**src/rtl/mux8way_rr_collector_pkg.sv**
```systemverilog
// Shared types and the rotate-priority helper for the 8-way round-robin collector.
// Packet locking (MUX8WAY_PKT_LOCK_EN) uses lock_state_t from here.
package mux8way_pkg;

    localparam int WIDTH_DEFAULT = 16;
    localparam int NCH           = 8;

    typedef logic [15:0] word_t;
    typedef logic [2:0]  chsel_t;

    typedef struct packed {
        logic   found;
        chsel_t sel;
    } pick_t;

    typedef enum logic {
        ARB_OPEN,
        ARB_LOCKED
    } lock_state_t;

    // Scans from the highest offset down so the channel closest to ptr wins last.
    function automatic pick_t rr_pick(input logic [NCH-1:0] valid, input chsel_t ptr);
        pick_t  r;
        chsel_t idx;
        r.found = 1'b0;
        r.sel   = ptr;
        for (int k = NCH - 1; k >= 0; k--) begin
            idx = ptr + chsel_t'(k);
            if (valid[idx]) begin
                r.found = 1'b1;
                r.sel   = idx;
            end
        end
        return r;
    endfunction

endpackage

```
**src/rtl/mux8way_rr_collector_if.sv**
```systemverilog
// Bundle of the eight input channels and the merged output stream.
// in_last/out_last exist only when MUX8WAY_PKT_LOCK_EN is defined.
interface mux8way_rr_collector_if import mux8way_pkg::*; #(
    parameter int WIDTH = WIDTH_DEFAULT
);

    logic [NCH-1:0]       in_valid;
    logic [NCH*WIDTH-1:0] in_data;
    logic [NCH-1:0]       in_ready;
    logic                 out_valid;
    logic [WIDTH-1:0]     out_data;
    chsel_t               out_sel;
    logic                 out_ready;
`ifdef MUX8WAY_PKT_LOCK_EN
    logic [NCH-1:0]       in_last;
    logic                 out_last;
`endif

    modport master (
        output in_valid, in_data, out_ready,
`ifdef MUX8WAY_PKT_LOCK_EN
        output in_last,
        input  out_last,
`endif
        input  in_ready, out_valid, out_data, out_sel
    );

    modport slave (
        input  in_valid, in_data, out_ready,
`ifdef MUX8WAY_PKT_LOCK_EN
        input  in_last,
        output out_last,
`endif
        output in_ready, out_valid, out_data, out_sel
    );

endinterface

```
**src/rtl/mux8way_rr_collector_rr_arbiter8.sv**
```systemverilog
// Round-robin arbiter for eight requesters with its rotating pointer register.
// With MUX8WAY_PKT_LOCK_EN the grant sticks to one channel until its last word.
module rr_arbiter8 import mux8way_pkg::*; (
    input  logic           clk,
    input  logic           reset,
    input  logic [NCH-1:0] valid,
`ifdef MUX8WAY_PKT_LOCK_EN
    input  logic [NCH-1:0] last,
`endif
    input  logic           load,
    output logic [NCH-1:0] grant,
    output chsel_t         grant_sel
);

    chsel_t rr_ptr, rr_ptr_nxt;
    pick_t  pick;
`ifdef MUX8WAY_PKT_LOCK_EN
    lock_state_t state, state_nxt;
    chsel_t      lock_ch, lock_ch_nxt;
`endif

    always_ff @(posedge clk or posedge reset) begin
        if (reset) begin
            rr_ptr  <= '0;
`ifdef MUX8WAY_PKT_LOCK_EN
            state   <= ARB_OPEN;
            lock_ch <= '0;
`endif
        end else begin
            rr_ptr  <= rr_ptr_nxt;
`ifdef MUX8WAY_PKT_LOCK_EN
            state   <= state_nxt;
            lock_ch <= lock_ch_nxt;
`endif
        end
    end

    // The pointer only moves past a channel once its packet has finished.
    always_comb begin
        rr_ptr_nxt = rr_ptr;
`ifdef MUX8WAY_PKT_LOCK_EN
        state_nxt   = state;
        lock_ch_nxt = lock_ch;
`endif
        if (|grant) begin
`ifdef MUX8WAY_PKT_LOCK_EN
            if (last[grant_sel]) begin
                rr_ptr_nxt = grant_sel + 3'd1;
                state_nxt  = ARB_OPEN;
            end else begin
                state_nxt   = ARB_LOCKED;
                lock_ch_nxt = grant_sel;
            end
`else
            rr_ptr_nxt = grant_sel + 3'd1;
`endif
        end
    end

    always_comb begin
        pick = rr_pick(valid, rr_ptr);
`ifdef MUX8WAY_PKT_LOCK_EN
        if (state == ARB_LOCKED) begin
            pick.found = valid[lock_ch];
            pick.sel   = lock_ch;
        end
`endif
        grant_sel = pick.sel;
        grant     = '0;
        if (pick.found && load) begin
            grant[pick.sel] = 1'b1;
        end
    end

endmodule

```
**src/rtl/mux8way_rr_collector.sv**
```systemverilog
// 8-to-1 round-robin stream merger with one registered output stage tagged by source.
// Define MUX8WAY_PKT_LOCK_EN to keep multi-word packets contiguous (in_last/out_last).
module mux8way_rr_collector import mux8way_pkg::*; #(
    parameter int WIDTH = WIDTH_DEFAULT
) (
    input logic                   clk,
    input logic                   reset,
    mux8way_rr_collector_if.slave bus
);

    logic             out_valid_q;
    logic [WIDTH-1:0] out_data_q;
    chsel_t           out_sel_q;
    logic             load;
    logic [NCH-1:0]   grant;
    chsel_t           grant_sel;
`ifdef MUX8WAY_PKT_LOCK_EN
    logic             out_last_q;
`endif

    // Refill is allowed in the same cycle the held word drains.
    assign load = !out_valid_q || bus.out_ready;

    rr_arbiter8 u_arb (
        .clk       (clk),
        .reset     (reset),
        .valid     (bus.in_valid),
`ifdef MUX8WAY_PKT_LOCK_EN
        .last      (bus.in_last),
`endif
        .load      (load),
        .grant     (grant),
        .grant_sel (grant_sel)
    );

    assign bus.in_ready  = reset ? '0 : grant;
    assign bus.out_valid = out_valid_q;
    assign bus.out_data  = out_data_q;
    assign bus.out_sel   = out_sel_q;
`ifdef MUX8WAY_PKT_LOCK_EN
    assign bus.out_last  = out_last_q;
`endif

    // Data and tag hold their last values after a drain; only valid drops.
    always_ff @(posedge clk or posedge reset) begin
        if (reset) begin
            out_valid_q <= 1'b0;
            out_data_q  <= '0;
            out_sel_q   <= '0;
`ifdef MUX8WAY_PKT_LOCK_EN
            out_last_q  <= 1'b0;
`endif
        end else if (load) begin
            if (|grant) begin
                out_valid_q <= 1'b1;
                out_data_q  <= bus.in_data[grant_sel*WIDTH +: WIDTH];
                out_sel_q   <= grant_sel;
`ifdef MUX8WAY_PKT_LOCK_EN
                out_last_q  <= bus.in_last[grant_sel];
`endif
            end else begin
                out_valid_q <= 1'b0;
            end
        end
    end

endmodule

```
**src/flat_wrapper.sv**
```systemverilog
// flat-port wrapper written by rule: the top's interface ports become plain ports
module mux8way_rr_collector_flat import mux8way_pkg::*;
#(
    parameter int WIDTH = WIDTH_DEFAULT
)
  (clk, reset, bus_in_valid, bus_in_data, bus_out_ready, bus_in_ready, bus_out_valid, bus_out_data, bus_out_sel);
  mux8way_rr_collector_if #(.WIDTH(WIDTH)) bus_i ();
  input logic clk;
  input logic reset;
  input wire logic [$bits(bus_i.in_valid)-1:0] bus_in_valid;
  input wire logic [$bits(bus_i.in_data)-1:0] bus_in_data;
  input wire logic [$bits(bus_i.out_ready)-1:0] bus_out_ready;
  output wire logic [$bits(bus_i.in_ready)-1:0] bus_in_ready;
  output wire logic [$bits(bus_i.out_valid)-1:0] bus_out_valid;
  output wire logic [$bits(bus_i.out_data)-1:0] bus_out_data;
  output wire logic [$bits(bus_i.out_sel)-1:0] bus_out_sel;
  assign bus_i.in_valid = bus_in_valid;
  assign bus_i.in_data = bus_in_data;
  assign bus_i.out_ready = bus_out_ready;
  assign bus_in_ready = bus_i.in_ready;
  assign bus_out_valid = bus_i.out_valid;
  assign bus_out_data = bus_i.out_data;
  assign bus_out_sel = bus_i.out_sel;
  mux8way_rr_collector #(.WIDTH(WIDTH)) u_core (.clk(clk), .reset(reset), .bus(bus_i));
endmodule
```
**config.mk**
```make
export PLATFORM = asap7
export DESIGN_NAME = mux8way_rr_collector_flat
export DESIGN_NICKNAME = d
export VERILOG_FILES = /design/src/rtl/mux8way_rr_collector_pkg.sv /design/src/rtl/mux8way_rr_collector_if.sv /design/src/rtl/mux8way_rr_collector_rr_arbiter8.sv /design/src/rtl/mux8way_rr_collector.sv /design/src/flat_wrapper.sv
export SDC_FILE = /design/constraint.sdc
export NUM_CORES = 1
export LEC_CHECK = 0
export BUFFER_PORTS_ARGS = -buffer_cell BUFx2_ASAP7_75t_R
export CORE_AREA = 1.2 1.2 12.2 12.4
export CORNER = BC
export DETAILED_ROUTE_END_ITERATION = 8
export DIE_AREA = 0 0 13.4 13.6
export GPL_ROUTABILITY_DRIVEN = 0
export PLACE_DENSITY_LB_ADDON = 0.05
export RECOVER_POWER = 50
export SKIP_LAST_GASP = 1
export SYNTH_ARGS = -nofsm -noshare
export SYNTH_HDL_FRONTEND = slang
export SYNTH_SLANG_ARGS = --single-unit
```
**constraint.sdc**
```tcl
# times in ps, capacitances in fF
create_clock -name clk -period 290 [get_ports clk]
set_input_delay 14.5 -clock clk [delete_from_list [all_inputs] [get_ports clk]]
set_output_delay 14.5 -clock clk [all_outputs]
set_load 5 [all_outputs]
```
=== Word level (Yosys, flattened, before mapping) ===
Cells that the tools add are included.
Widths: inputs -> output; s select.

* Add/subtract/negate cells: 8
* Magnitude comparators: 10
* Shifts and indexed selects: 1
* Multiplexer cells: 29
* Reduce and logical (&&, ||, !) cells: 6

{| class="wikitable"
|+ Operators with widths
! kind !! number
|-
| $shiftx 128x8->16 || 1
|-
| $lt 3x4->1 const B || 9
|-
| $mux 4 || 8
|-
| $bmux 1 s3 || 8
|-
| $mux 8 || 2
|-
| $add 3x3->3 const B || 4
|-
| $mux 1 || 10
|-
| $reduce_or 8->1 || 1
|-
| $add 3x1->3 const B || 2
|-
| $add 3x2->3 const B || 2
|-
| $demux 1 s3 || 1
|-
| $ge 3x1->1 const B || 1
|-
| $logic_and 1x1->1 || 2
|-
| $reduce_and 2->1 || 1
|-
| $logic_not 1->1 || 1
|-
| $logic_or 1x1->1 || 1
|}

* Register bits after elaboration: 23
* Input port bits: 139
* Output and inout bits: 28
* Logic and storage cells: 58

=== Depth between registers and ports, before layout ===
* Depth in word-level cells: 18
* Mapped depth: 15
* Mapped depth without buffers: 10

=== Modules after synthesis ===
Synthesis repeated with hierarchy kept, for this count alone.

* Cells, all modules: 501
* Area, all modules: 56.162 µm²

{| class="wikitable"
|+ Modules (own cells, without submodules)
! module !! times used !! cells each !! area each (µm²) !! sequential area each (µm²)
|-
| mux8way_rr_collector || 1 || 347 || 39.483 || 7.582
|-
| rr_arbiter8 || 1 || 154 || 16.680 || 1.137
|}

=== Least setup slack after synthesis ===
Ideal clock, no wire load.

* Path kind: reg-to-reg
* Start point: register u_core.u_arb.rr_ptr[0]
* End point: register u_core.out_data_q[2] (netlist: u_core.bus.out_data[2])
* Setup time: 14.7 ps
* Arrival: 311.6 ps
* Data required time: 275.3 ps
* Slack: -36.3 ps
* Cell stages (with the launch flop): 14
* Path buffers: 3
* Clock period less this slack: 326.3 ps
* Cell sequence: DFFASRHQNx1 -> BUFx2 -> NAND2x1 -> XNOR2x2 -> OR3x1 -> AND4x1 -> AO211x2 -> OR3x1 -> BUFx6f -> NAND3x2 -> BUFx3 -> AO211x2 -> OA211x2 -> OA31x2

* Longest elaborated chain between the ends: 18
* Elaborated cells between the ends (all ways): 41
* Classes of those cells: add/sub: 7; order compare: 2; shift: 1; mux: 27; reduce/logical: 4

{| class="wikitable"
|+ RTL lines
! what !! line !! text
|-
| from (decl) || mux8way_rr_collector_rr_arbiter8.sv:15 || <nowiki>chsel_t rr_ptr, rr_ptr_nxt;</nowiki>
|-
| from (signal assigned) || mux8way_rr_collector_rr_arbiter8.sv:30 || <nowiki>rr_ptr <= rr_ptr_nxt;</nowiki>
|-
| $add 3x3->3 || mux8way_rr_collector_pkg.sv:28 || <nowiki>idx = ptr + chsel_t'(k);</nowiki>
|-
| $bmux 1 s3 || mux8way_rr_collector_pkg.sv:29 || <nowiki>if (valid[idx]) begin</nowiki>
|-
| $mux 1 (not written as such) || mux8way_rr_collector_pkg.sv:29 ||
|-
| $mux 4 (7 in a row) || mux8way_rr_collector_pkg.sv:29 ||
|-
| $mux 4 (*) || mux8way_rr_collector_pkg.sv:29 ||
|-
| $lt 3x4->1 (not written as such) / $ge 3x1->1 (equally long branches) || mux8way_rr_collector_rr_arbiter8.sv:71 || <nowiki>grant[pick.sel] = 1'b1;</nowiki>
|-
| $logic_and 1x1->1 (not written as such) || mux8way_rr_collector_rr_arbiter8.sv:71 ||
|-
| $mux 1 (not written as such) || mux8way_rr_collector_rr_arbiter8.sv:71 ||
|-
| $demux 1 s3 || mux8way_rr_collector_rr_arbiter8.sv:71 ||
|-
| $mux 8 || mux8way_rr_collector_rr_arbiter8.sv:70 || <nowiki>if (pick.found && load) begin</nowiki>
|-
| $reduce_or 8->1 || mux8way_rr_collector.sv:54 || <nowiki>if (|grant) begin</nowiki>
|-
| $reduce_and 2->1 (no source line) || -- ||
|-
| to (signal assigned) || mux8way_rr_collector.sv:56 || <nowiki>out_data_q <= bus.in_data[grant_sel*WIDTH +: WIDTH];</nowiki>
|-
| to (decl) || mux8way_rr_collector.sv:12 || <nowiki>logic [WIDTH-1:0] out_data_q;</nowiki>
|}

Every way passes the cells marked *; elsewhere a longest branch is shown, timed or not. The select of a mux whose other input is x is not followed.
A chain may end at the register's enable or synchronous reset.

=== Worst setup path after layout ===
* Start point: register u_core.u_arb.rr_ptr[1]
* End point: register u_core.out_data_q[13] (netlist: u_core.bus.out_data[13])

The elaborated chain is that of the path after synthesis.

==> flow_summary.toml <==
[outcome]
run_status = "complete, but fails checks"
violations = "negative setup slack"

[layout]
nets = 840
area_taken_by_flip_flops_and_latches_um2 = 8.719
fillerInstances = 672
antennaDiodeCount = 0
multi_input_logic_area_um2 = 39.92
layout-drive-gt1-share_pct = 59.14
syn_to_final_growth_pct = 49.27

[sta]
finalClockSkew_ps = 2.052
slew_violations = 0
peak_freq_ghz = 2.792
period_minus_slack_ps = 358.1
setup_viol_count_final = 30
timing.max_slew.rel_slack_pct = 69.91
final_hold_viol_count = 0
hold_ws_ps = 1.438
worst_pin_slew_ps = 96.28
totalNegativeSetupSlack_ps = -1621
fin_crit_sh_pct = 123.5
rsz_0062_raised_after_global_routing = "yes"
fin_ws_ps = -68.12

[worst_setup_path]
critical_path.most_common_cell = "BUFx6f"
cp_cell_sequence = "BUFx6f, BUFx6f, NAND2x2, OA211x2, OR3x2, AND4x1, AO211x2, OR3x2, BUFx6f, AND4x1, AO221x1, OA211x2, OA22x2"
endpoint_kind = "register"
cp_top_delay_family = "compound AO/OA/AOI/OAI gates"
worstPathBufferInverterCount = 3
critical-path-max-stage-delay_ps = 56
critical_path.max_fanout = 41
critPathRequiredTime_ps = 328
cell_at_the_slowest_stage_of_the_critical_path = "DFFASRHQNx1"
cp_data_arrival_time_ps = 396
crit_type = "register to register"
cp-start-kind = "register"

[logic_synthesis]
mappedNetlistArea_um2 = 52.82
synthCells = 445
postSynthRegisterBits = 23
avgSynthCellArea_um2 = 0.1187
synth.yosys.seq_area_share_pct = 16.51
synthesis.yosys.warnings = 1
post_synth_num_cell_types = 37

[grt]
grt_pass1_wl_mm = 2.614
grt_overflow_total = 0
grtUsagem2_pct = 25.74
maximum_number_of_pins_on_one_net_before_global_route_repair = 42
grt.busiest_layer = "M2"
global_route.usage.m3_pct = 20.88
first_global_vias = 5213
gr-usage-m4_pct = 3.396
groute.usage.overall_pct = 10.99

[floorplanning]
ios = 167
dieWidth_um = 13.40
placementRows = 40
floorplan.initialDensity_pct = 44.84
dieArea_um2 = 182.2
floorplan.core_area_um2 = 117.8
die_h_um = 13.60

[route]
totalWireLength_mm = 1.699
route.antenna.remaining_nets = 0
via_count = 5630
firstDrtPassIters = 4
drc = 0
detail_route.iter0.violations = 127
drt_wl_cell_um = 2.178
viasPerCell = 7.218

[cts]
ctsRootBufferMaster = "BUFx4"
cts_made_buffers = 3
cts_buffer_depth = 2
cts_sinks = 23
cts_tree = "done"
h_tree_depth = 1
clk-insertion-delay-late_ps = 40
cts.reportedPaths.clkPinSlew_ps = 20

[place]
preCtsSetupSlack_ps = -49.84
io_buffer_count = 166
detailedPlacementHpwl_mm = 1.352

[min_path]
min_path_type = "input port to asynchronous set/reset pin"

[job]
cap_violations = 0
## cell usage after synthesis
| cell type | n | area [um2] |
|---|---|---|
| DFFASRHQNx1 | 23 | 8.719 |
| TIEHIx1 | 1 | 0.04374 |
| OA31x2 | 13 | 2.843 |
| NOR2x1 | 6 | 0.5249 |
| OR2x2 | 6 | 0.5249 |
| AND2x2 | 25 | 2.187 |
| AOI21x1 | 3 | 0.3499 |
| OA22x2 | 3 | 0.4374 |
| OA21x2 | 14 | 1.429 |
| BUFx4f | 1 | 0.1166 |
| OA211x2 | 27 | 3.149 |
| AOI22x1 | 2 | 0.2916 |
| AO211x2 | 12 | 2.799 |
| NAND3x2 | 2 | 0.5832 |
| AO21x1 | 63 | 5.511 |
| INVx2 | 1 | 0.05832 |
| BUFx2 | 34 | 2.479 |
| XNOR2x1 | 1 | 0.1750 |
| AND5x1 | 1 | 0.1166 |
| OR3x2 | 2 | 0.2041 |
| INVx1 | 32 | 1.400 |
| AND4x1 | 73 | 7.450 |
| NOR3x1 | 4 | 0.6415 |
| XNOR2x2 | 5 | 0.8019 |
| BUFx3 | 6 | 0.5249 |
| OR3x1 | 12 | 1.050 |
| AO221x1 | 7 | 1.021 |
| NAND2x1 | 29 | 2.537 |
| AOI211x1 | 3 | 0.5249 |
| AND3x1 | 5 | 0.4374 |
| AO22x1 | 10 | 1.312 |
| OAI21x1 | 8 | 0.9331 |
| OR4x1 | 2 | 0.2041 |
| BUFx6f | 5 | 0.7290 |
| OAI22x1 | 1 | 0.1458 |
| AOI221x1 | 2 | 0.4082 |
| XOR2x2 | 1 | 0.1604 |
## worst register-to-register path: cells and delay by family, from the launching register on
kind / cells / stage delay [ps]
buffers and inverters: 3 / 57
DFF: 1 / 56
AOI/OAI and AO/OA: 5 / 116
and+or+nand+nor: 5 / 127
## registers in the layout, summed over array words and instances, names as in the netlist
name / count
u_core.bus.out_valid: 1
u_core.u_arb.rr_ptr: 3
u_core.bus.out_sel: 3
u_core.bus.out_data: 16
## final timing paths
kind / startpoint / endpoint / slack (ps) / depth (start not counted)
setup / recovery: u_core.u_arb.rr_ptr[1] / u_core.bus.out_data[13] / -68 / 13
max in group asynchronous: reset / u_core.bus.out_sel[1] / 225 / 4
min in group clk: bus_out_ready / u_core.bus.out_valid / 2 / 4
setup reg to reg: u_core.u_arb.rr_ptr[1] / u_core.bus.out_data[13] / -68 / 13
hold / removal: reset / u_core.bus.out_data[1] / 1 / 3
hold reg to reg: u_core.bus.out_valid / u_core.bus.out_valid / 42 / 1
## area by class of cell
type	instances	area share, %
multi-input combinational	343	50.63
timing repair buffer	274	31.51
sequential	23	11.06
tap	80	2.959
inverter	33	1.886
tie	23	1.276
clock buffer	4	0.6842
## stage by stage
stage / cells / cell area, um2 / utilization (%)
after floorplan: 467 / 54.78 / -
after global placement: 741 / 72.54 / 61.57
after detailed placement: 741 / 72.54 / 61.57
after CTS: 776 / 78.12 / 66.31
after global routing: 780 / 78.85 / 66.93
final: 780 / 78.85 / 66.93
## cell usage in the layout (no fill, tap or decap), drive strengths merged, types with 12 or more instances in the layout
cell type,n
BUF,278
AND4,73
AO21,63
INV,33
NAND2,29
OA211,27
AND2,25
DFFASRHQN,23
TIEHI,23
OA21,14
OR3,14
OA31,13
AO211,12
## per-layer routing
metal  routed length (um)  vias to the layer above  part of all wire [%]
M1                      -                     2174                     -
M2                    641                     2955                    38
M3                    746                      417                    44
M4                    207                       84                    12
M5                    103                        0                   6.1
M6                      0                        0                     0
M7                      0                        -                     0
## repair_timing
item	CTS	global route
setup endpoints to repair	30	30
gates cloned	8	1
setup buffers	21	5
hold buffers	3	0
pin swaps	35	27
endpoints found under the hold margin	9	0
resized for setup	65	17
## cells by family (layout without fill, tap and decap cells)
kind of cell / count (synthesis) / after routing / synth area share (%)
AO/OA/AOI/OAI: 168 / 168 / 40.05
AND/OR/NAND/NOR: 167 / 168 / 31.16
buffers and inverters: 79 / 311 / 10.05
flip-flops: 23 / 23 / 16.51
XOR/XNOR: 7 / 7 / 2.153
other: 1 / 23 / 0.08280
Power is not shown: default switching activity piles up to over one toggle a cycle in this logic, so the estimate is an artifact.
